--- src/rtl/hazard_pkg.sv ---
// Shared types and encodings for the hazard controller: FSM states, bypass-select
// encodings and the register index type.
package hazard_pkg;

    localparam int HZ_REG_AW      = 5;
    localparam int FWD_RF         = 0;
    localparam int FWD_STAGE_BASE = 1;
    localparam int FLUSH_CNT_W    = 3;

    typedef logic [HZ_REG_AW-1:0] reg_idx_t;

    typedef enum logic {
        HZ_IDLE  = 1'b0,
        HZ_FLUSH = 1'b1
    } hz_state_t;

endpackage

--- src/rtl/reg_scoreboard.sv ---
// One pending bit per architectural register (x0 never tracked) for results
// still owed by variable-latency units.
module reg_scoreboard #(
    parameter int NUM_REGS = 32,
    parameter int REG_AW   = 5
) (
    input  logic                clk,
    input  logic                rst_n,
    input  logic                set_en,
    input  logic [REG_AW-1:0]   set_rd,
    input  logic                clr_en,
    input  logic [REG_AW-1:0]   clr_rd,
    output logic [NUM_REGS-1:0] pending,
    output logic                busy
);

    logic [NUM_REGS-1:0] r_pending;

    assign r_pending[0] = 1'b0;

    genvar gi;
    generate
        for (gi = 1; gi < NUM_REGS; gi++) begin : g_bit
            logic w_set;
            logic w_clr;
            assign w_set = set_en && (set_rd == REG_AW'(gi));
            assign w_clr = clr_en && (clr_rd == REG_AW'(gi));

            // Set takes priority over a same-edge clear.
            always_ff @(posedge clk or negedge rst_n) begin
                if (!rst_n) begin
                    r_pending[gi] <= 1'b0;
                end else if (w_set) begin
                    r_pending[gi] <= 1'b1;
                end else if (w_clr) begin
                    r_pending[gi] <= 1'b0;
                end
            end
        end
    endgenerate

    assign pending = r_pending;
    assign busy    = |r_pending;

    // The WAW stall should make a same-register set/clear collision impossible.
    a_no_set_clr_collision: assert property (@(posedge clk) disable iff (!rst_n)
        !(set_en && clr_en && (set_rd == clr_rd) && (set_rd != '0)));

endmodule

--- src/rtl/hazard_ctrl.sv ---
// Decode-side stall / bypass / redirect-flush control with a long-latency scoreboard.
// Optional build macro HAZARD_PERF_EN adds saturating stall/flush cycle counters.
module hazard_ctrl
    import hazard_pkg::*;
#(
    parameter int NUM_REGS       = 32,
    parameter int REG_AW         = 5,
    parameter int FWD_STAGES     = 2,
    parameter int BRANCH_PENALTY = 2,
    localparam int FSW           = $clog2(FWD_STAGES + 1)
) (
    input  logic                         clk,
    input  logic                         rst_n,
    input  logic                         dec_valid,
    input  logic [REG_AW-1:0]            dec_rs1,
    input  logic [REG_AW-1:0]            dec_rs2,
    input  logic                         dec_uses_rs1,
    input  logic                         dec_uses_rs2,
    input  logic [REG_AW-1:0]            dec_rd,
    input  logic                         dec_writes_rd,
    input  logic                         dec_is_long,
    input  logic [REG_AW-1:0]            ex_rd,
    input  logic                         ex_is_load,
    input  logic [FWD_STAGES*REG_AW-1:0] stage_rd,
    input  logic [FWD_STAGES-1:0]        stage_wr,
    input  logic                         long_done,
    input  logic [REG_AW-1:0]            long_done_rd,
    input  logic                         redirect,
    output logic                         stall,
    output logic                         issue,
    output logic                         flush_fetch,
    output logic                         flush_dec,
    output logic [FSW-1:0]               fwd_sel_rs1,
    output logic [FSW-1:0]               fwd_sel_rs2,
    output logic                         sb_busy,
    output logic [31:0]                  perf_stall_cnt,
    output logic [31:0]                  perf_flush_cnt
);

    localparam logic [FLUSH_CNT_W-1:0] FLUSH_LOAD =
        FLUSH_CNT_W'((BRANCH_PENALTY > 1) ? (BRANCH_PENALTY - 2) : 0);

    logic [NUM_REGS-1:0]    w_pending;
    logic                   w_sb_set;
    logic                   w_sb_clr;
    logic                   w_flush;
    logic                   w_raw_long;
    logic                   w_waw_long;
    logic                   w_load_use;
    logic                   w_struct;
    logic                   w_hazard;
    hz_state_t              r_state;
    logic [FLUSH_CNT_W-1:0] r_flush_cnt;

    assign w_sb_set = issue && dec_is_long && dec_writes_rd && (dec_rd != '0);
    assign w_sb_clr = long_done && (long_done_rd != '0);

    reg_scoreboard #(
        .NUM_REGS (NUM_REGS),
        .REG_AW   (REG_AW)
    ) u_sb (
        .clk     (clk),
        .rst_n   (rst_n),
        .set_en  (w_sb_set),
        .set_rd  (dec_rd),
        .clr_en  (w_sb_clr),
        .clr_rd  (long_done_rd),
        .pending (w_pending),
        .busy    (sb_busy)
    );

    // x0 never has a pending bit, so no explicit x0 guard is needed on the RAW/WAW terms.
    assign w_raw_long = (dec_uses_rs1 && w_pending[dec_rs1]) ||
                        (dec_uses_rs2 && w_pending[dec_rs2]);
    assign w_waw_long = dec_writes_rd && w_pending[dec_rd];
    assign w_load_use = ex_is_load && (ex_rd != '0) &&
                        ((dec_uses_rs1 && (ex_rd == dec_rs1)) ||
                         (dec_uses_rs2 && (ex_rd == dec_rs2)));
    assign w_struct   = dec_is_long && sb_busy;
    assign w_hazard   = w_raw_long || w_waw_long || w_load_use || w_struct;

    assign w_flush     = redirect || (r_state == HZ_FLUSH);
    assign flush_fetch = w_flush;
    assign flush_dec   = w_flush;
    assign stall       = dec_valid && !w_flush && w_hazard;
    assign issue       = dec_valid && !stall && !w_flush;

    // Scanning from the far stage inward leaves the nearest match selected.
    always_comb begin
        fwd_sel_rs1 = FSW'(FWD_RF);
        fwd_sel_rs2 = FSW'(FWD_RF);
        for (int k = FWD_STAGES - 1; k >= 0; k--) begin
            if (stage_wr[k] && (dec_rs1 != '0) && (stage_rd[k*REG_AW +: REG_AW] == dec_rs1)) begin
                fwd_sel_rs1 = FSW'(k + FWD_STAGE_BASE);
            end
            if (stage_wr[k] && (dec_rs2 != '0) && (stage_rd[k*REG_AW +: REG_AW] == dec_rs2)) begin
                fwd_sel_rs2 = FSW'(k + FWD_STAGE_BASE);
            end
        end
    end

    // The redirect cycle itself is the first flush cycle, so FLUSH covers the remainder.
    always_ff @(posedge clk or negedge rst_n) begin
        if (!rst_n) begin
            r_state     <= HZ_IDLE;
            r_flush_cnt <= '0;
        end else if (redirect) begin
            r_state     <= (BRANCH_PENALTY > 1) ? HZ_FLUSH : HZ_IDLE;
            r_flush_cnt <= FLUSH_LOAD;
        end else if (r_state == HZ_FLUSH) begin
            if (r_flush_cnt == '0) begin
                r_state <= HZ_IDLE;
            end else begin
                r_flush_cnt <= r_flush_cnt - 1'b1;
            end
        end
    end

`ifdef HAZARD_PERF_EN
    logic [31:0] r_stall_cnt;
    logic [31:0] r_flush_cyc_cnt;

    always_ff @(posedge clk or negedge rst_n) begin
        if (!rst_n) begin
            r_stall_cnt     <= '0;
            r_flush_cyc_cnt <= '0;
        end else begin
            if (stall && (r_stall_cnt != '1)) begin
                r_stall_cnt <= r_stall_cnt + 32'd1;
            end
            if (flush_dec && (r_flush_cyc_cnt != '1)) begin
                r_flush_cyc_cnt <= r_flush_cyc_cnt + 32'd1;
            end
        end
    end

    assign perf_stall_cnt = r_stall_cnt;
    assign perf_flush_cnt = r_flush_cyc_cnt;
`else
    assign perf_stall_cnt = '0;
    assign perf_flush_cnt = '0;
`endif

endmodule

--- config.mk ---
export PLATFORM = asap7
export DESIGN_NAME = hazard_ctrl
export DESIGN_NICKNAME = d
export VERILOG_FILES = /design/src/rtl/hazard_pkg.sv /design/src/rtl/reg_scoreboard.sv /design/src/rtl/hazard_ctrl.sv
export SDC_FILE = /design/constraint.sdc
export NUM_CORES = 1
export LEC_CHECK = 0
export ABC_AREA = 1
export BUFFER_PORTS_ARGS = -buffer_cell BUFx4_ASAP7_75t_R
export CAP_MARGIN = 20
export CORE_MARGIN = 1.2
export CORE_UTILIZATION = 30
export CORNER = WC
export CTS_CLUSTER_SIZE = 8
export DETAILED_ROUTE_END_ITERATION = 12
export PLACE_DENSITY = 0.49
export SYNTH_ARGS = -nofsm -noshare
export SYNTH_HDL_FRONTEND = slang
export SYNTH_HIERARCHICAL = 1
export SYNTH_MINIMUM_KEEP_SIZE = 0
export SYNTH_SLANG_ARGS = --single-unit
--- constraint.sdc ---
# times in ps, capacitances in fF
create_clock -name clk -period 470 [get_ports clk]
set_clock_uncertainty 5 [all_clocks]
set_input_delay 47 -clock clk [delete_from_list [all_inputs] [get_ports clk]]
set_output_delay 47 -clock clk [all_outputs]
set_load 2 [all_outputs]
--- asap7_excerpts/config.mk ---
# From asap7/config.mk (excerpt)
# A value set with ?= is a default, which the design's own settings replace.
export DONT_USE_CELLS          = *x1p*_ASAP7* *xp*_ASAP7*
export DONT_USE_CELLS          += SDF* ICG*
export IO_PLACER_H             ?= M4
export IO_PLACER_V             ?= M5
export PLACE_DENSITY ?= 0.60
export MIN_ROUTING_LAYER       ?= M2
export MIN_CLK_ROUTING_LAYER   ?= M4
export MAX_ROUTING_LAYER       ?= M7
--- asap7_excerpts/tech.lef ---
# From asap7/lef/asap7_tech_1x_201209.lef (excerpt)
LAYER M1
  TYPE ROUTING ;
  DIRECTION VERTICAL ;
  PITCH 0.036 ;
  WIDTH 0.018 ;
END M1
LAYER M2
  TYPE ROUTING ;
  DIRECTION HORIZONTAL ;
  WIDTH 0.018 ;
  PITCH 0.045 0.036 ;
END M2
LAYER M3
  TYPE ROUTING ;
  DIRECTION VERTICAL ;
  PITCH 0.036 ;
  WIDTH 0.018 ;
END M3
LAYER M4
  TYPE ROUTING ;
  DIRECTION HORIZONTAL ;
  PITCH 0.048 ;
  WIDTH 0.024 ;
END M4
LAYER M5
  TYPE ROUTING ;
  DIRECTION VERTICAL ;
  PITCH 0.048 ;
  WIDTH 0.024 ;
END M5
LAYER M6
  TYPE ROUTING ;
  DIRECTION HORIZONTAL ;
  PITCH 0.064 ;
  WIDTH 0.032 ;
END M6
LAYER M7
  TYPE ROUTING ;
  DIRECTION VERTICAL ;
  PITCH 0.064 ;
  WIDTH 0.032 ;
  TYPE ROUTING ;
  DIRECTION VERTICAL ;
END M7
# From asap7/lef/asap7sc7p5t_28_R_1x_220121a.lef (excerpt)
SITE asap7sc7p5t
  CLASS CORE ;
  SIZE 0.054 BY 0.270 ;
END asap7sc7p5t
--- asap7_excerpts/setRC.tcl ---
# From asap7/setRC.tcl (excerpt)
# Resistance in kohm and capacitance in fF, per um of wire. Final timing uses extracted values instead.
set_layer_rc -layer M2 -resistance 4.62311E-02 -capacitance 1.84542E-01
set_layer_rc -layer M3 -resistance 3.63251E-02 -capacitance 1.53955E-01
set_layer_rc -layer M4 -resistance 2.03083E-02 -capacitance 1.89434E-01
set_layer_rc -layer M5 -resistance 1.93005E-02 -capacitance 1.71593E-01
set_layer_rc -layer M6 -resistance 1.18619E-02 -capacitance 1.76146E-01
set_layer_rc -layer M7 -resistance 1.25311E-02 -capacitance 1.47030E-01
set_wire_rc -signal -resistance 3.23151E-02 -capacitance 1.73323E-01
set_wire_rc -clock -resistance 5.13971E-02 -capacitance 1.44549E-01
--- asap7_excerpts/cells.lib ---
/* Parts of the Liberty data used for synthesis and timing (excerpt, values as in the source). It
   holds, for a selection of cell families, the type with the most total area after synthesis (run
   1). It also covers part of the worst setup path after synthesis (run 1). Some of that path's arcs
   have their delay table, with only the index points near the path's slews and loads. Of an arc's
   conditions, only those that set its delay on the path are kept. All files have the units and
   conditions of the first. Other cells, attributes and tables are omitted. */
/* asap7/lib/NLDM/asap7sc7p5t_INVBUF_RVT_SS_nldm_220122.lib.gz */
library (asap7sc7p5t_INVBUF_RVT_SS_nldm_211120) {
  delay_model : table_lookup;
  capacitive_load_unit (1,ff);
  leakage_power_unit : "1pW";
  time_unit : "1ps";
  voltage_unit : "1V";
  nom_temperature : 100;
  nom_voltage : 0.63;
  operating_conditions (PVT_0P63V_100C) {
    process : 1;
    temperature : 100;
    voltage : 0.63;
  }
  lu_table_template (delay_template_7x7_x1) {
    variable_1 : input_net_transition;
    variable_2 : total_output_net_capacitance;
  }
  cell (BUFx6f_ASAP7_75t_R) {
    area : 0.1458;
    pin (Y) {
      direction : output;
      function : "A";
      timing () {
        related_pin : "A";
        timing_sense : positive_unate;
        timing_type : combinational;
        cell_fall (delay_template_7x7_x1) {
          index_1 ("20, 40");
          index_2 ("2.88, 5.76, 11.52");
          values ( \
            "28.8082, 32.1925, 37.8381", \
            "35.6888, 39.0962, 44.7122" \
          );
        }
      }
    }
    pin (A) {
      direction : input;
      capacitance : 1.11924;
      rise_capacitance : 1.11924;
      fall_capacitance : 1.11802;
    }
  }
  cell (INVx1_ASAP7_75t_R) {
    area : 0.04374;
    pin (Y) {
      direction : output;
      function : "!A";
      timing () {
        related_pin : "A";
        timing_sense : negative_unate;
        timing_type : combinational;
        cell_fall (delay_template_7x7_x1) {
          index_1 ("40, 80");
          index_2 ("1.44, 2.88");
          values ( \
            "23.5335, 31.9242", \
            "32.2549, 44.0278" \
          );
        }
      }
    }
    pin (A) {
      direction : input;
      capacitance : 0.578766;
      rise_capacitance : 0.578766;
      fall_capacitance : 0.578112;
    }
  }
}
/* asap7/lib/NLDM/asap7sc7p5t_OA_RVT_SS_nldm_211120.lib.gz */
library (asap7sc7p5t_OA_RVT_SS_nldm_211120) {
  lu_table_template (delay_template_7x7_x1) {
    variable_1 : input_net_transition;
    variable_2 : total_output_net_capacitance;
  }
  cell (OAI21x1_ASAP7_75t_R) {
    area : 0.11664;
    leakage_power () {
      value : 1909.21;
    }
    pin (Y) {
      direction : output;
      function : "(!A1 * !A2) + (!B)";
      timing () {
        related_pin : "B";
        timing_sense : negative_unate;
        timing_type : combinational;
        when : "(!A1 * A2)";
        cell_fall (delay_template_7x7_x1) {
          index_1 ("10, 20, 40");
          index_2 ("0.72, 1.44");
          values ( \
            "12.956, 16.2643", \
            "16.2831, 19.6217", \
            "21.2404, 25.5968" \
          );
        }
      }
    }
    pin (A1) {
      direction : input;
      capacitance : 1.02824;
      rise_capacitance : 1.02824;
      fall_capacitance : 1.01848;
    }
    pin (A2) {
      direction : input;
      capacitance : 0.874367;
      rise_capacitance : 0.874367;
      fall_capacitance : 0.872499;
    }
    pin (B) {
      direction : input;
      capacitance : 1.16756;
      rise_capacitance : 1.16664;
      fall_capacitance : 1.16756;
    }
  }
}
/* asap7/lib/NLDM/asap7sc7p5t_SEQ_RVT_SS_nldm_220123.lib */
library (asap7sc7p5t_SEQ_RVT_SS_nldm_220123) {
  lu_table_template (delay_template_7x7) {
    variable_1 : input_net_transition;
    variable_2 : total_output_net_capacitance;
  }
  cell (DFFASRHQNx1_ASAP7_75t_R) {
    area : 0.37908;
    leakage_power () {
      value : 4004.39;
    }
    pin (QN) {
      direction : output;
      function : "IQN";
      timing () {
        related_pin : "CLK";
        timing_sense : non_unate;
        timing_type : rising_edge;
        cell_fall (delay_template_7x7) {
          index_1 ("5, 10");
          index_2 ("1.44, 2.88");
          values ( \
            "89.6984, 103.894", \
            "91.5516, 105.75" \
          );
        }
      }
    }
    pin (CLK) {
      direction : input;
      capacitance : 0.433982;
      rise_capacitance : 0.433982;
      fall_capacitance : 0.433396;
    }
    pin (D) {
      direction : input;
      capacitance : 0.527811;
      rise_capacitance : 0.527811;
      fall_capacitance : 0.521693;
    }
    pin (RESETN) {
      direction : input;
      capacitance : 0.704025;
      rise_capacitance : 0.704025;
      fall_capacitance : 0.701066;
    }
    pin (SETN) {
      direction : input;
      capacitance : 1.02641;
      rise_capacitance : 1.02641;
      fall_capacitance : 1.0259;
    }
    ff (IQN,IQNN) {
      clear : "!SETN";
      clocked_on : "CLK";
      next_state : "!D";
      preset : "!RESETN";
    }
  }
}
/* asap7/lib/NLDM/asap7sc7p5t_SIMPLE_RVT_SS_nldm_211120.lib.gz */
library (asap7sc7p5t_SIMPLE_RVT_SS_nldm_211120) {
  lu_table_template (delay_template_7x7_x1) {
    variable_1 : input_net_transition;
    variable_2 : total_output_net_capacitance;
  }
  cell (AND2x2_ASAP7_75t_R) {
    area : 0.08748;
    pin (Y) {
      direction : output;
      function : "(A * B)";
      timing () {
        related_pin : "B";
        timing_sense : positive_unate;
        timing_type : combinational;
        cell_fall (delay_template_7x7_x1) {
          index_1 ("10, 20, 40");
          index_2 ("2.88, 5.76");
          values ( \
            "34.8366, 42.7967", \
            "38.4094, 46.3877", \
            "45.5245, 53.4123" \
          );
        }
      }
    }
    pin (A) {
      direction : input;
      capacitance : 0.447496;
      rise_capacitance : 0.447496;
      fall_capacitance : 0.437154;
    }
    pin (B) {
      direction : input;
      capacitance : 0.490388;
      rise_capacitance : 0.489888;
      fall_capacitance : 0.490388;
    }
  }
  cell (NAND3x1_ASAP7_75t_R) {
    area : 0.16038;
    pin (Y) {
      direction : output;
      function : "(!A) + (!B) + (!C)";
      timing () {
        related_pin : "C";
        timing_sense : negative_unate;
        timing_type : combinational;
        cell_rise (delay_template_7x7_x1) {
          index_1 ("20, 40, 80");
          index_2 ("0.72, 1.44");
          values ( \
            "25.7117, 30.7018", \
            "33.1053, 38.0944", \
            "45.269, 51.6593" \
          );
        }
      }
    }
    pin (A) {
      direction : input;
      capacitance : 1.2053;
      rise_capacitance : 1.2042;
      fall_capacitance : 1.2053;
    }
    pin (B) {
      direction : input;
      capacitance : 1.17111;
      rise_capacitance : 1.17111;
      fall_capacitance : 1.12726;
    }
    pin (C) {
      direction : input;
      capacitance : 1.11928;
      rise_capacitance : 1.11928;
      fall_capacitance : 1.06684;
    }
  }
  cell (NOR2x1_ASAP7_75t_R) {
    area : 0.08748;
    leakage_power () {
      value : 1352.53;
    }
    pin (Y) {
      direction : output;
      function : "(!A * !B)";
      timing () {
        related_pin : "B";
        timing_sense : negative_unate;
        timing_type : combinational;
        cell_fall (delay_template_7x7_x1) {
          index_1 ("20, 40");
          index_2 ("0.72, 1.44, 2.88");
          values ( \
            "15.4593, 19.281, 26.4083", \
            "20.5977, 25.8017, 33.9297" \
          );
        }
      }
    }
    pin (A) {
      direction : input;
      capacitance : 0.940205;
      rise_capacitance : 0.913092;
      fall_capacitance : 0.940205;
    }
    pin (B) {
      direction : input;
      capacitance : 0.955654;
      rise_capacitance : 0.955654;
      fall_capacitance : 0.953931;
    }
  }
}
* After elaboration in Yosys (flattened, before gate mapping)
Index checks and enable logic that the tools add are counted.
** Storage, ports and cells
- Input port bits :: 47
- Output and inout port bits :: 73
- Register bits :: 35
** Operators by class
- Muxes and demuxes :: 78
- Magnitude comparators :: 3
- Equal/unequal tests :: 69
- $add $sub $neg :: 1
- Reduce and logical (&&, ||, !) cells :: 134
** Operators with widths (number)
- $eq 5x5->1 const B :: 32
- $logic_and 1x1->1 :: 86
- $eq 5x4->1 const B :: 16
- $mux 1 :: 68
- $reduce_bool 2->1 :: 32
- $eq 5x3->1 const B :: 8
- $reduce_or 31->1 :: 1
- $eq 5x5->1 :: 6
- $reduce_bool 5->1 :: 5
- $eq 5x2->1 const B :: 4
- $lt 5x6->1 const B :: 3
- $bmux 1 s5 :: 3
- $eq 5x1->1 const B :: 2
- $mux 3 :: 3
- $mux 2 :: 4
- $logic_or 1x1->1 :: 6
- $logic_not 3->1 :: 1
- $sub 3x1->3 const B :: 1
- $logic_not 1->1 :: 2
- $ne 2x2->1 const B :: 1
- $reduce_and 2->1 :: 1

* Depth between registers and ports, before layout
Gate-level depths: netlist (run 1).
- Word-level depth :: 16
- Depth in mapped cells :: 17
- Gate-level depth less buffers :: 16

* By module
Netlist (run 1), hierarchy kept.
** Modules (own cells, without submodules)
- hazard_ctrl :: cells an instance 396, seq. area each 1.516 sq um, area each 40.795 sq um, instances 1
- reg_scoreboard :: cells an instance 231, seq. area each 11.751 sq um, area each 30.749 sq um, instances 1

* Worst setup path after synthesis (run 1)
Ideal clock, no wire load.
- Path type :: reg-to-reg
- Start :: register u_sb.r_pending[19] (netlist: u_sb/pending[19])
- End :: register u_sb.r_pending[25] (netlist: u_sb/pending[25])
- Required time :: 451.2 ps
- Buffers on the path :: 1
- Slack :: -60.9 ps
- Cell stages (with the launch flop) :: 17
- Period minus slack after synthesis :: 530.9 ps
- Arrival :: 512.1 ps
- Cell sequence :: DFFASRHQNx1 > INVx1 > INVx1 > NAND2x1 > NAND2x1 > OAI21x1 > NOR2x1 > NAND2x1 > OAI21x1 > NOR2x1 > NOR2x2 > NAND3x2 > NOR2x2 > AND2x2 > BUFx6f > NAND3x1 > OAI21x1
** Between the ends
- Cells in the longest elaborated chain, start to end :: 16
- Elaborated cells between the ends (all ways) :: 25
** RTL lines
- from (decl) :: RTL line reg_scoreboard.sv:17 : logic [NUM_REGS-1:0] r_pending;
- from (signal, indexed assignment) :: RTL line reg_scoreboard.sv:32 : r_pending[gi] <= 1'b0;
- from (signal, indexed assignment) :: RTL line reg_scoreboard.sv:34 : r_pending[gi] <= 1'b1;
- from (signal, indexed assignment) :: RTL line reg_scoreboard.sv:36 : r_pending[gi] <= 1'b0;
- $bmux 1 s5, on equally long branches :: RTL line hazard_ctrl.sv:73, hazard_ctrl.sv:74
- $mux 1, on equally long branches :: RTL line hazard_ctrl.sv:73, hazard_ctrl.sv:74
- $logic_and 1x1->1, on equally long branches :: RTL line hazard_ctrl.sv:73, hazard_ctrl.sv:74
- $logic_or 1x1->1 :: RTL line hazard_ctrl.sv:73 : assign w_raw_long = (dec_uses_rs1 && w_pending[dec_rs1]) ||
- $logic_or 1x1->1 (2 in a row) :: RTL line hazard_ctrl.sv:80 : assign w_hazard = w_raw_long || w_waw_long || w_load_use || w_struct;
- $logic_or 1x1->1 * :: RTL line hazard_ctrl.sv:80
- $logic_and 1x1->1 * :: RTL line hazard_ctrl.sv:85 : assign stall = dec_valid && !w_flush && w_hazard;
- $logic_not 1->1 * :: RTL line hazard_ctrl.sv:86 : assign issue = dec_valid && !stall && !w_flush;
- $logic_and 1x1->1 * (2 in a row) :: RTL line hazard_ctrl.sv:86
- $logic_and 1x1->1 * (3 in a row) :: RTL line hazard_ctrl.sv:55 : assign w_sb_set = issue && dec_is_long && dec_writes_rd && (dec_rd != '0);
- named net w_sb_set :: RTL line hazard_ctrl.sv:44 : logic w_sb_set;
- $logic_and 1x1->1 * :: RTL line reg_scoreboard.sv:26 : assign w_set = set_en && (set_rd == REG_AW'(gi));
- $mux 1 or $reduce_bool 2->1 (tied branches)
The timed path passes the listed nets; every way through them passes the cells marked *. The select of a mux whose other input is x is not followed.
A chain may end at the register's enable or synchronous reset.

* Worst setup path in the final report (run 1)
- Start :: register u_sb.r_pending[18] (netlist: u_sb/pending[18])
- End :: register u_sb.r_pending[6] (netlist: u_sb/pending[6])
The elaborated chain is that of the path after synthesis.

* Use of the excerpt's cells after synthesis (run 1)
** Cells by type
- DFFASRHQNx1 :: number 35, total area 13.268 sq um
- OAI21x1 :: number 99, total area 11.547 sq um
- NOR2x1 :: number 88, total area 7.698 sq um
- NAND3x1 :: number 24, total area 3.849 sq um
- INVx1 :: number 70, total area 3.062 sq um
- BUFx6f :: number 9, total area 1.312 sq um
- AND2x2 :: number 11, total area 0.962 sq um
- other types (33) :: number 291, total area 29.845 sq um
- all cells :: number 627, total area 71.544 sq um

* Worst setup path after synthesis (run 1), arc by arc
Ideal clock, no wire load.
** Launch
- Path type :: reg-to-reg
- Clock arrival at the launching flip-flop :: 0.0 ps
** Arcs
- DFFASRHQNx1 :: timing arc CLK -> QN, transitions rise -> fall, input transition 0.0 ps, output load 1.50 fF, cell delay 88.5 ps
- INVx1 :: timing arc A -> Y, transitions fall -> rise, input transition 45.5 ps, output load 2.66 fF, cell delay 37.1 ps
- INVx1 :: timing arc A -> Y, transitions rise -> fall, input transition 47.9 ps, output load 2.83 fF, cell delay 34.0 ps
- NAND2x1 :: timing arc B -> Y, transitions fall -> rise, input transition 38.1 ps, output load 0.92 fF, cell delay 24.3 ps
- NAND2x1 :: timing arc A -> Y, transitions rise -> fall, input transition 26.5 ps, output load 0.87 fF, cell delay 16.6 ps
- OAI21x1 :: timing arc A2 -> Y, transitions fall -> rise, input transition 17.1 ps, output load 0.96 fF, cell delay 19.7 ps
- NOR2x1 :: timing arc B -> Y, transitions rise -> fall, input transition 28.9 ps, output load 0.92 fF, cell delay 19.0 ps
- NAND2x1 :: timing arc B -> Y, transitions fall -> rise, input transition 21.0 ps, output load 0.87 fF, cell delay 18.9 ps
- OAI21x1 :: timing arc A2 -> Y, transitions rise -> fall, input transition 25.4 ps, output load 0.95 fF, cell delay 17.1 ps
- NOR2x1 :: timing arc B -> Y, transitions fall -> rise, input transition 18.9 ps, output load 1.76 fF, cell delay 23.0 ps
- NOR2x2 :: timing arc A -> Y, transitions rise -> fall, input transition 32.9 ps, output load 3.35 fF, cell delay 26.9 ps
- NAND3x2 :: timing arc A -> Y, transitions fall -> rise, input transition 28.4 ps, output load 3.04 fF, cell delay 28.3 ps
- NOR2x2 :: timing arc B -> Y, transitions rise -> fall, input transition 41.9 ps, output load 3.15 fF, cell delay 27.2 ps
- AND2x2 :: timing arc B -> Y, transitions fall -> fall, input transition 30.1 ps, output load 3.03 fF, cell delay 42.4 ps
- BUFx6f :: timing arc A -> Y, transitions fall -> fall, input transition 23.1 ps, output load 10.97 fF, cell delay 38.4 ps
- NAND3x1 :: timing arc C -> Y, transitions fall -> rise, input transition 25.6 ps, output load 1.17 fF, cell delay 30.9 ps
- OAI21x1 :: timing arc B -> Y, transitions rise -> fall, input transition 39.3 ps, output load 0.52 fF, cell delay 19.9 ps
** End of the path
- Arrival :: 512.1 ps
- Required time :: 451.2 ps
- Slack :: -60.9 ps

==> results.yml, run 1 <==
sta:
  fmax_mhz: 1761
  holdWs_ps: 2.051
  fin_crit_sh_pct: 120.8
  tightest_slew_ps: 137.8
  setup_viol: 33
  finalHoldViolCount: 0
  fin_ws_ps: -97.83
  rsz0062_at_grt: "yes"
  drv_slew: 0
  max_slew_margin_pct: 56.93
  period_needed_ps: 567.8
  tns_ps: -2941
clock_network:
  cts_root_buf: "BUFx4"
  tritoncts: "built"
  clkTransAtPathRegs_ps: 32
  cts_buffer_depth: 2
  clock_sinks: 35
  ctsHtreeMaxLevel: 2
  clock_latency_ps: 80
  cts_buffers: 5
pwr:
  ir_drop_mv: 1.282
  power.switching_uw: 140.9
  power_frac_seq_pct: 30.8
  power.total_uw: 320.9
  swShare_pct: 43.90
  clockPowerShare_pct: 14.9
  powerDensity_nw_per_um2: 3743
  combPwrFrac_pct: 54.3
  p_leak_nw: 836.6
  p_int_uw: 179.2
job:
  max_cap_viol_count: 0
synth:
  synthArstFlopShare_pct: 100.0
  ys_types: 40
  synthCells: 627
  netlist_area_um2: 71.54
  yosysSeqAreaShare_pct: 18.54
  synth_top_flop_cell: "DFFASRHQNx1"
  synth-seq-cells: 35
  syn_area_per_cell_um2: 0.1141
  yosysWarningCount: 33
grt:
  use_m3_pct: 15.54
  grt_pass1_wl_um: 2851
  grt_use_total_pct: 6.994
  grt_busiest_layer: "M3"
  grt_pass1_vias: 5369
  use_m4_pct: 1.371
  overflow: 0
  grt_max_degree: 36
  grt_use_m2_pct: 15.15
cells_and_area:
  finalNetCount: 846
  layout_common_cells: "OAI21x1 (99), NOR2x1 (88), BUFx2 (82), TIELOx1 (65), INVx1 (63)"
  final_core_util_pct: 36.84
  drive_gt1_share_pct: 30.88
  areaGrowthSynthToFinish_pct: 19.83
  layoutNonFillerInstCount: 912
  mostFrequentLayoutCell: "OAI21x1"
  design_area_um2: 85.73
  antenna_cells: 0
critical_path:
  critPathKind: "reg -> reg"
  worstReg2RegStart: "u_sb/pending[18]$_DFFE_PN0P_"
  crit_required_ps: 538
  reg2regPathDepth: 17
  r2r_end: "u_sb/pending[6]$_DFFE_PN0P_"
  critPathLaunchType: "flip-flop"
  crit_arrival_ps: 636
  worst-path-max-fanout: 13
  end_kind: "flip-flop"
  r2r_slack_ps: -98
place:
  place.gp.congestion: 0.5487
  dp.cells: 895
  dpl_worst_slack_ps: -90.09
  port_buffers: 55
  place.detailed.hpwl_um: 1605
  placed_area_um2: 83.65
detailed_routing:
  first_pass_iters: 4
  drc: 0
  wl_um: 1870
  drtIter0Drc: 71
  ant_nets: 0
  vias: 5610
  via_per_inst: 6.151
  routedWlPerCell_um: 2.050
floorplanning:
  initial_utilization_pct: 30.75
  core_area_um2: 232.7
  die_h_um: 17.84
  ios: 120
  num_rows: 56
  die_x_um: 17.84
  dieArea_um2: 318.3
worst_hold_path:
  hold_path.class: "in -> async"
outcome:
  violations: "setup timing"
  outcome: "finished, violations left"
-- worst max-delay path, stage by stage (launching register included) --
cell and delay (ps):
DFFASRHQNx1 123, INVx2 28, INVx2 18, NAND2x1 22, NAND2x1 19, OAI21x1 21
NOR2x1 21, NAND2x1 22, OAI21x1 19, NOR2x1 27, NOR2x2 26, NAND3x2 22
BUFx2 36, NOR2x2 22, NAND2x2 37, INVx6 32, NAND3x1 33, OAI21x1 24
-- per-layer routing --
layer  vias up  routed length [um]
M4          71                 124
M2        3047                 711
M1        2186                   -
M3         306                 974
M6           0                   0
M7           -                   0
M5           0                  60
-- sequential cells by signal (all words and copies together), names as in the netlist --
register and cells:
r_flush_cnt 3, u_sb/pending 31, r_state 1
-- cells by family (layout without fill, tap and decap cells) --
family | after synthesis | after routing | synth area share [%]
buffers and inverters | 178 | 255 | 18.02
AND/OR/NAND/NOR | 243 | 243 | 34.64
AO/OA/AOI/OAI | 150 | 150 | 24.72
XOR/XNOR | 17 | 17 | 3.831
other | 4 | 100 | 0.2445
flip-flops | 35 | 35 | 18.54
-- synth_stat cells, types with 2 or more instances --
cell / number / area share [%]
OA21x2: 6 / 0.86
XOR2x2: 12 / 2.7
NAND3x1: 24 / 5.4
NAND2x2: 7 / 1.4
AND3x1: 28 / 3.4
INVx2: 11 / 0.90
AO21x1: 11 / 1.3
OAI22x1: 4 / 0.82
INVx1: 70 / 4.3
OAI21x1: 99 / 16
DFFASRHQNx1: 35 / 19
NOR2x2: 9 / 1.8
OR3x1: 8 / 0.98
NOR2x1: 88 / 11
INVx3: 3 / 0.31
BUFx3: 8 / 0.98
XNOR2x2: 4 / 0.90
INVx4: 3 / 0.37
OR5x1: 2 / 0.33
TIEHIx1: 2 / 0.12
NAND2x1: 55 / 6.7
AND2x2: 11 / 1.3
AOI21x1: 21 / 3.4
AOI211x1: 8 / 2.0
BUFx6f: 9 / 1.8
BUFx12f: 6 / 2.2
OR4x1: 4 / 0.57
BUFx2: 66 / 6.7
TIELOx1: 2 / 0.12
-- repair_timing --
item                                   4_1_cts  5_1_grt
hold buffers                                 2        0
endpoints found under the hold margin       36        0
setup endpoints to repair                   33       34
setup buffers                                5        2
resized for setup                           18        2
pin swaps                                   15       10
-- how the worst max path moves through the flow --
stage,startpoint,end,slack (ps),depth (start not counted)
6_report,u_sb/pending[18]$_DFFE_PN0P_,u_sb/pending[6]$_DFFE_PN0P_,-98,17
5_1_grt,u_sb/pending[10]$_DFFE_PN0P_,issue,-120,13
4_1_cts,u_sb/pending[10]$_DFFE_PN0P_,issue,-107,13
3_5_place_dp,u_sb/pending[30]$_DFFE_PN0P_,u_sb/pending[27]$_DFFE_PN0P_,-90,15
3_3_place_gp,u_sb/pending[18]$_DFFE_PN0P_,u_sb/pending[26]$_DFFE_PN0P_,-90,16
2_1_floorplan,u_sb/pending[18]$_DFFE_PN0P_,u_sb/pending[25]$_DFFE_PN0P_,-56,16
-- power by group through the flow --
stage                     combinational (mW)  clock, mW  sequential (mW)
after floorplan                        0.131          0           0.0986
after global placement                 0.169          0           0.0999
after detailed placement               0.170          0            0.100
after CTS                              0.174     0.0492           0.0988
after global routing                   0.184     0.0515            0.100
final                                  0.174     0.0478           0.0987
-- layout make-up --
cell class	count	area, um2
clock buffers	8	0.8602
fillers	1242	147.0
inverters	88	4.505
multi-input cells	410	45.33
flip-flops and latches	35	13.27
well taps	112	3.266
tie cells	100	4.374
repair buffers	159	14.13
No activity file was read; power rests on OpenSTA's default activity.
==> inputs of run 2 (changes only) <==
--- a/config.mk
+++ b/config.mk
@@ -9,11 +9,11 @@
 export BUFFER_PORTS_ARGS = -buffer_cell BUFx4_ASAP7_75t_R
 export CAP_MARGIN = 20
 export CORE_MARGIN = 1.2
-export CORE_UTILIZATION = 30
+export CORE_UTILIZATION = 25
 export CORNER = WC
 export CTS_CLUSTER_SIZE = 8
 export DETAILED_ROUTE_END_ITERATION = 12
-export PLACE_DENSITY = 0.49
+export PLACE_DENSITY = 0.43
 export SYNTH_ARGS = -nofsm -noshare
 export SYNTH_HDL_FRONTEND = slang
 export SYNTH_HIERARCHICAL = 1
==> run 2 against run 1 <==
Net effect:
- the run still ends with setup timing unresolved
- combinational power is essentially flat
- die area increased by 17%
- total power rose by 1.0%
- design area rose by 4.8%
- setup slack got worse by 13 ps
- global-route usage down 0.79 points
- sequential share of layout area decreased by 0.71 points
- critical path depth down 3
- flip-flop and latch count unchanged
- highest routed layer unchanged
- clock power up 2%
- via count down 3.1%
- register-to-register slack gained 4 ps
- critical path type is now reg -> out
==> results.yml, run 2 (same netlist as run 1, synthesis figures left out) <==
detailed_routing:
  via_per_inst: 5.845
  routedWlPerCell_um: 2.022
  drc: 0
  drtIter0Drc: 87
  vias: 5436
  ant_nets: 0
  wl_um: 1880
  first_pass_iters: 3
grt:
  grt_use_total_pct: 6.203
  grt_pass1_wl_um: 2863
  grt_max_degree: 36
  overflow: 0
  grt_pass1_vias: 5201
floorplanning:
  core_area_um2: 282.0
  initial_utilization_pct: 25.37
  die_x_um: 19.32
  die_h_um: 19.32
  num_rows: 62
  ios: 120
  dieArea_um2: 373.1
critical_path:
  critPathKind: "reg -> out"
  crit_arrival_ps: 529
  worst-path-max-fanout: 3
  end_kind: "primary output"
  critPathLaunchType: "flip-flop"
  crit_required_ps: 418
sta:
  period_needed_ps: 581.3
  drv_slew: 0
  holdWs_ps: 3.915
  fmax_mhz: 1720
  finalHoldViolCount: 0
  tightest_slew_ps: 160.0
  fin_crit_sh_pct: 123.7
  setup_viol: 34
  max_slew_margin_pct: 49.99
  fin_ws_ps: -111.3
  rsz0062_at_grt: "yes"
place:
  placed_area_um2: 85.06
  dp.cells: 915
  port_buffers: 55
  place.gp.congestion: 0.5821
  place.detailed.hpwl_um: 1610
cells_and_area:
  mostFrequentLayoutCell: "OAI21x1"
  design_area_um2: 89.86
  layout_common_cells: "OAI21x1 (99), NOR2x1 (88), BUFx2 (79), TIELOx1 (65), INVx1 (63)"
  largest_reg_flops: 31
  finalNetCount: 852
  areaGrowthSynthToFinish_pct: 25.60
  drive_gt1_share_pct: 34.00
  antenna_cells: 0
  layoutNonFillerInstCount: 930
pwr:
  clockPowerShare_pct: 15.0
  swShare_pct: 44.12
  p_int_uw: 180.3
  power_frac_seq_pct: 30.7
  powerDensity_nw_per_um2: 3607
  ir_drop_mv: 1.134
  combPwrFrac_pct: 54.3
  power.switching_uw: 143.0
  p_leak_nw: 883.4
clock_network:
  ctsHtreeMaxLevel: 2
  tritoncts: "built"
  cts_buffer_depth: 2
  cts_buffers: 5
  cts_root_buf: "BUFx4"
  clock_latency_ps: 81
  clkTransAtPathRegs_ps: 33
  clock_sinks: 35
worst_hold_path:
  hold_path.class: "in -> async"
outcome:
  outcome: "finished, violations left"
  violations: "setup timing"
job:
  max_cap_viol_count: 0
run 2: worst paths after layout:
path                       slack [ps]                   startpoint  cells after the start                            to
min                                 4                        rst_n                      2  u_sb/pending[11]$_DFFE_PN0P_
max                              -111  u_sb/pending[9]$_DFFE_PN0P_                     14                         issue
min in group clk                    5                     redirect                      3    r_flush_cnt[1]$_DFFE_PN0P_
min reg2reg                       106   r_flush_cnt[1]$_DFFE_PN0P_                      2    r_flush_cnt[1]$_DFFE_PN0P_
max in group asynchronous         412                        rst_n                      2   u_sb/pending[2]$_DFFE_PN0P_
max reg2reg                       -94  u_sb/pending[9]$_DFFE_PN0P_                     16  u_sb/pending[11]$_DFFE_PN0P_
run 2: cell type report:
class	count	area, um2
fill	1479	192.2
multi-input combinational	410	47.94
timing repair buffer	164	15.19
sequential	35	13.27
inverter	88	4.505
tie	100	4.374
tap	124	3.616
clock buffer	8	0.8602
timing repair inverter	1	0.1021
run 2: routing by layer:
layer  wire length [um]  vias to the layer above  track usage, %
M4                  132                       64           1.597
M5                   85                        0           1.788
M6                    0                        0               0
M7                    0                        -               0
M3                  908                      232           12.66
M1                    -                     2180               -
M2                  755                     2960           14.02
run 2: power groups by stage:
stage	Combinational (mW)	Sequential, mW	Clock (mW)
after floorplan	0.131	0.0986	0
after global placement	0.172	0.101	0
after detailed placement	0.172	0.101	0
after CTS	0.177	0.0995	0.0498
after global routing	0.187	0.101	0.0520
final	0.176	0.0994	0.0487
run 2: what timing repair did:
action	in CTS	in global routing
endpoints found under the hold margin	36	0
hold buffers	2	0
setup endpoints to repair	34	34
setup buffers	4	1
cloned	1	0
pin swaps	17	6
resized for setup	42	8
run 2: critical path, cell delays in order, from the launching register on:
cell,delay (ps)
DFFASRHQNx1,109
BUFx3,43
NAND2x2,15
NOR2x1,20
NAND2x1,28
NOR2x1,21
NAND2x1,22
AND2x2,37
AOI21x1,17
OAI21x1,18
INVx2,24
NAND3x2,26
BUFx3,34
INVx2,10
BUFx6f,25
run 2: per-stage QoR:
| stage | total power, mW | setup TNS [ps] | setup WS, ps | utilization [%] |
|---|---|---|---|---|
| global route | 0.3400 | -3474 | -137.3 | 31.86 |
| detailed placement | 0.2728 | -3041 | -109.1 | 30.16 |
| global placement | 0.2733 | -3138 | -111.2 | 30.16 |
| CTS | 0.3258 | -2672 | -119.5 | 31.66 |
| finish | 0.3241 | -2635 | -111.3 | 31.86 |
| floorplan | 0.2295 | -1217 | -55.95 | - |
==> inputs of run 3 (changes only) <==
--- a/config.mk
+++ b/config.mk
@@ -9,11 +9,11 @@
 export BUFFER_PORTS_ARGS = -buffer_cell BUFx4_ASAP7_75t_R
 export CAP_MARGIN = 20
 export CORE_MARGIN = 1.2
-export CORE_UTILIZATION = 25
+export CORE_UTILIZATION = 50
 export CORNER = WC
 export CTS_CLUSTER_SIZE = 8
 export DETAILED_ROUTE_END_ITERATION = 12
-export PLACE_DENSITY = 0.43
+export PLACE_DENSITY = 0.75
 export SYNTH_ARGS = -nofsm -noshare
 export SYNTH_HDL_FRONTEND = slang
 export SYNTH_HIERARCHICAL = 1
==> constraint.sdc (replaced) <==
# times in ps, capacitances in fF
create_clock -name clk -period 520 [get_ports clk]
set_clock_uncertainty 5 [all_clocks]
set_input_delay 52 -clock clk [delete_from_list [all_inputs] [get_ports clk]]
set_output_delay 52 -clock clk [all_outputs]
set_load 2 [all_outputs]
==> run 3 against run 2 <==
Net effect:
- the run still ends with setup timing unresolved
- sequential share of layout area rose by 1.1 points
- first-iteration DRC count fell by 6.9%
- clock power fell by 11%
- global-route usage rose by 4.0 points
- combinational power fell by 12%
- critical path depth rose by 4
- hold slack improved by 4.1 ps
- critical endpoint is now u_sb/pending[9]$_DFFE_PN0P_
- flip-flop and latch count did not move
- largest cell class unchanged
==> results.yml, run 3 (same netlist as run 1, synthesis figures left out) <==
outcome:
  outcome: "finished, violations left"
  violations: "setup timing"
place:
  port_buffers: 55
  dpl_worst_slack_ps: -42.86
  place.gp.congestion: 0.5950
  place.detailed.hpwl_um: 1436
cells_and_area:
  areaGrowthSynthToFinish_pct: 16.71
  finalNetCount: 823
  drive_gt1_share_pct: 28.96
  layout_common_cells: "OAI21x1 (99), NOR2x1 (88), TIELOx1 (65), INVx1 (63), BUFx2 (62)"
  largest_reg_flops: 31
  final_core_util_pct: 60.54
  ff_latch_area_um2: 13.27
  multiInputGateArea_um2: 45.33
  antenna_cells: 0
  mostFrequentLayoutCell: "OAI21x1"
  fillers: 781
pwr:
  ir_drop_mv: 1.420
  powerDensity_nw_per_um2: 3447
  power.total_uw: 287.8
  p_leak_nw: 816.8
grt:
  grt_pass1_vias: 5390
  overflow: 0
  grt_pass1_wl_um: 2717
  grt_busiest_layer: "M3"
  grt_use_total_pct: 10.17
  grt_max_degree: 36
  use_m4_pct: 1.630
  grt_use_m2_pct: 20.68
  use_m3_pct: 23.17
detailed_routing:
  vias: 5591
  wl_um: 1717
  via_per_inst: 6.479
  ant_nets: 0
  drc: 0
  drtIter0Drc: 81
  routedWlPerCell_um: 1.990
  first_pass_iters: 4
sta:
  fmax_mhz: 1717
  fin_ws_ps: -62.57
  finalHoldViolCount: 0
  tightest_slew_ps: 151.4
  period_needed_ps: 582.6
  setup_viol: 32
  drv_slew: 0
  fin_crit_sh_pct: 112.0
  max_slew_margin_pct: 52.68
  rsz0062_at_grt: "yes"
clock_network:
  clock_latency_ps: 80
  cts_root_buf: "BUFx4"
  tritoncts: "built"
  ctsHtreeMaxLevel: 2
  clock_sinks: 35
  cts_buffer_depth: 2
  cts_buffers: 5
  clkTransAtPathRegs_ps: 33
floorplanning:
  die_x_um: 14.36
  core_area_um2: 137.9
  ios: 120
  dieArea_um2: 206.2
  num_rows: 43
  initial_utilization_pct: 51.87
  die_h_um: 14.36
critical_path:
  critPathLaunchType: "flip-flop"
  crit_required_ps: 586
  reg2regPathDepth: 18
  r2r_slack_ps: -63
  crit_arrival_ps: 649
  r2r_end: "u_sb/pending[9]$_DFFE_PN0P_"
  worst-path-max-fanout: 7
  critPathKind: "reg -> reg"
  worstReg2RegStart: "u_sb/pending[18]$_DFFE_PN0P_"
  end_kind: "flip-flop"
job:
  max_cap_viol_count: 0
worst_hold_path:
  hold_path.class: "in -> async"
==> run 3: where the power goes <==
| group | total (mW) | leakage (nW) | switching [mW] | internal [mW] |
|---|---|---|---|---|
| Combinational | 0.155 | 720 | 0.0903 | 0.0640 |
| Sequential | 0.0893 | 82.0 | 0.0163 | 0.0729 |
| Clock | 0.0435 | 14.4 | 0.0207 | 0.0228 |
| Total | 0.288 | 817 | 0.127 | 0.160 |
==> run 3: metal layers <==
metal / part of all wire (%) / wire length, um / up-vias
M6: 0.12 / 2 / 3
M2: 32 / 557 / 2981
M3: 54 / 933 / 375
M1: - / - / 2139
M7: 0.17 / 3 / -
M4: 7.9 / 136 / 90
M5: 4.8 / 83 / 3
==> run 3: metrics by stage <==
stage,hold slack (ps),TNS (ps),cells,cell area (um2)
CTS,9.050,-1506,863,83.50
global placement,76.70,-645.0,848,81.78
global route,7.100,-2390,863,83.50
detailed placement,80.14,-811.4,848,81.78
finish,7.968,-1570,863,83.50
floorplan,18.75,-90.22,723,75.77
==> run 3: worst max path at each step <==
stage / slack, ps / endpoint / startpoint / cells after the start
3_3_place_gp: -34 / u_sb/pending[10]$_DFFE_PN0P_ / u_sb/pending[18]$_DFFE_PN0P_ / 17
3_5_place_dp: -43 / u_sb/pending[9]$_DFFE_PN0P_ / u_sb/pending[18]$_DFFE_PN0P_ / 17
6_report: -63 / u_sb/pending[9]$_DFFE_PN0P_ / u_sb/pending[18]$_DFFE_PN0P_ / 18
5_1_grt: -88 / u_sb/pending[6]$_DFFE_PN0P_ / u_sb/pending[18]$_DFFE_PN0P_ / 18
2_1_floorplan: -6 / u_sb/pending[25]$_DFFE_PN0P_ / u_sb/pending[18]$_DFFE_PN0P_ / 16
4_1_cts: -59 / u_sb/pending[9]$_DFFE_PN0P_ / u_sb/pending[18]$_DFFE_PN0P_ / 18
==> run 3: area by class of cell <==
| type | count | area share, % |
|---|---|---|
| timing repair buffer | 135 | 15.07 |
| tie | 100 | 5.238 |
| inverter | 88 | 5.378 |
| tap | 86 | 3.003 |
| multi-input combinational | 410 | 54.29 |
| sequential | 35 | 15.89 |
| clock buffer | 8 | 1.030 |
| timing repair inverter | 1 | 0.1048 |
==> run 3: repair_timing <==
action | in CTS | in global routing
endpoints found under the setup margin | 29 | 33
hold buffers | 2 | 0
endpoints found under the hold margin | 36 | 0
gates resized for setup | 16 | 0
setup buffers | 4 | 0
pin swaps | 8 | 1
gates cloned | 1 | 0
==> run 3: critical path, cell delays in order (launching register included) <==
cell         delay [ps]
DFFASRHQNx1         117
INVx2                28
INVx2                18
NAND2x1              24
NAND2x1              19
OAI21x1              20
NOR2x1               20
NAND2x1              24
OAI21x1              20
NOR2x1               26
NOR2x2               26
NAND3x2              28
BUFx3                32
NOR2x2               15
BUFx6f               31
NAND2x2              32
INVx5                30
NAND3x1              30
OAI21x1              23
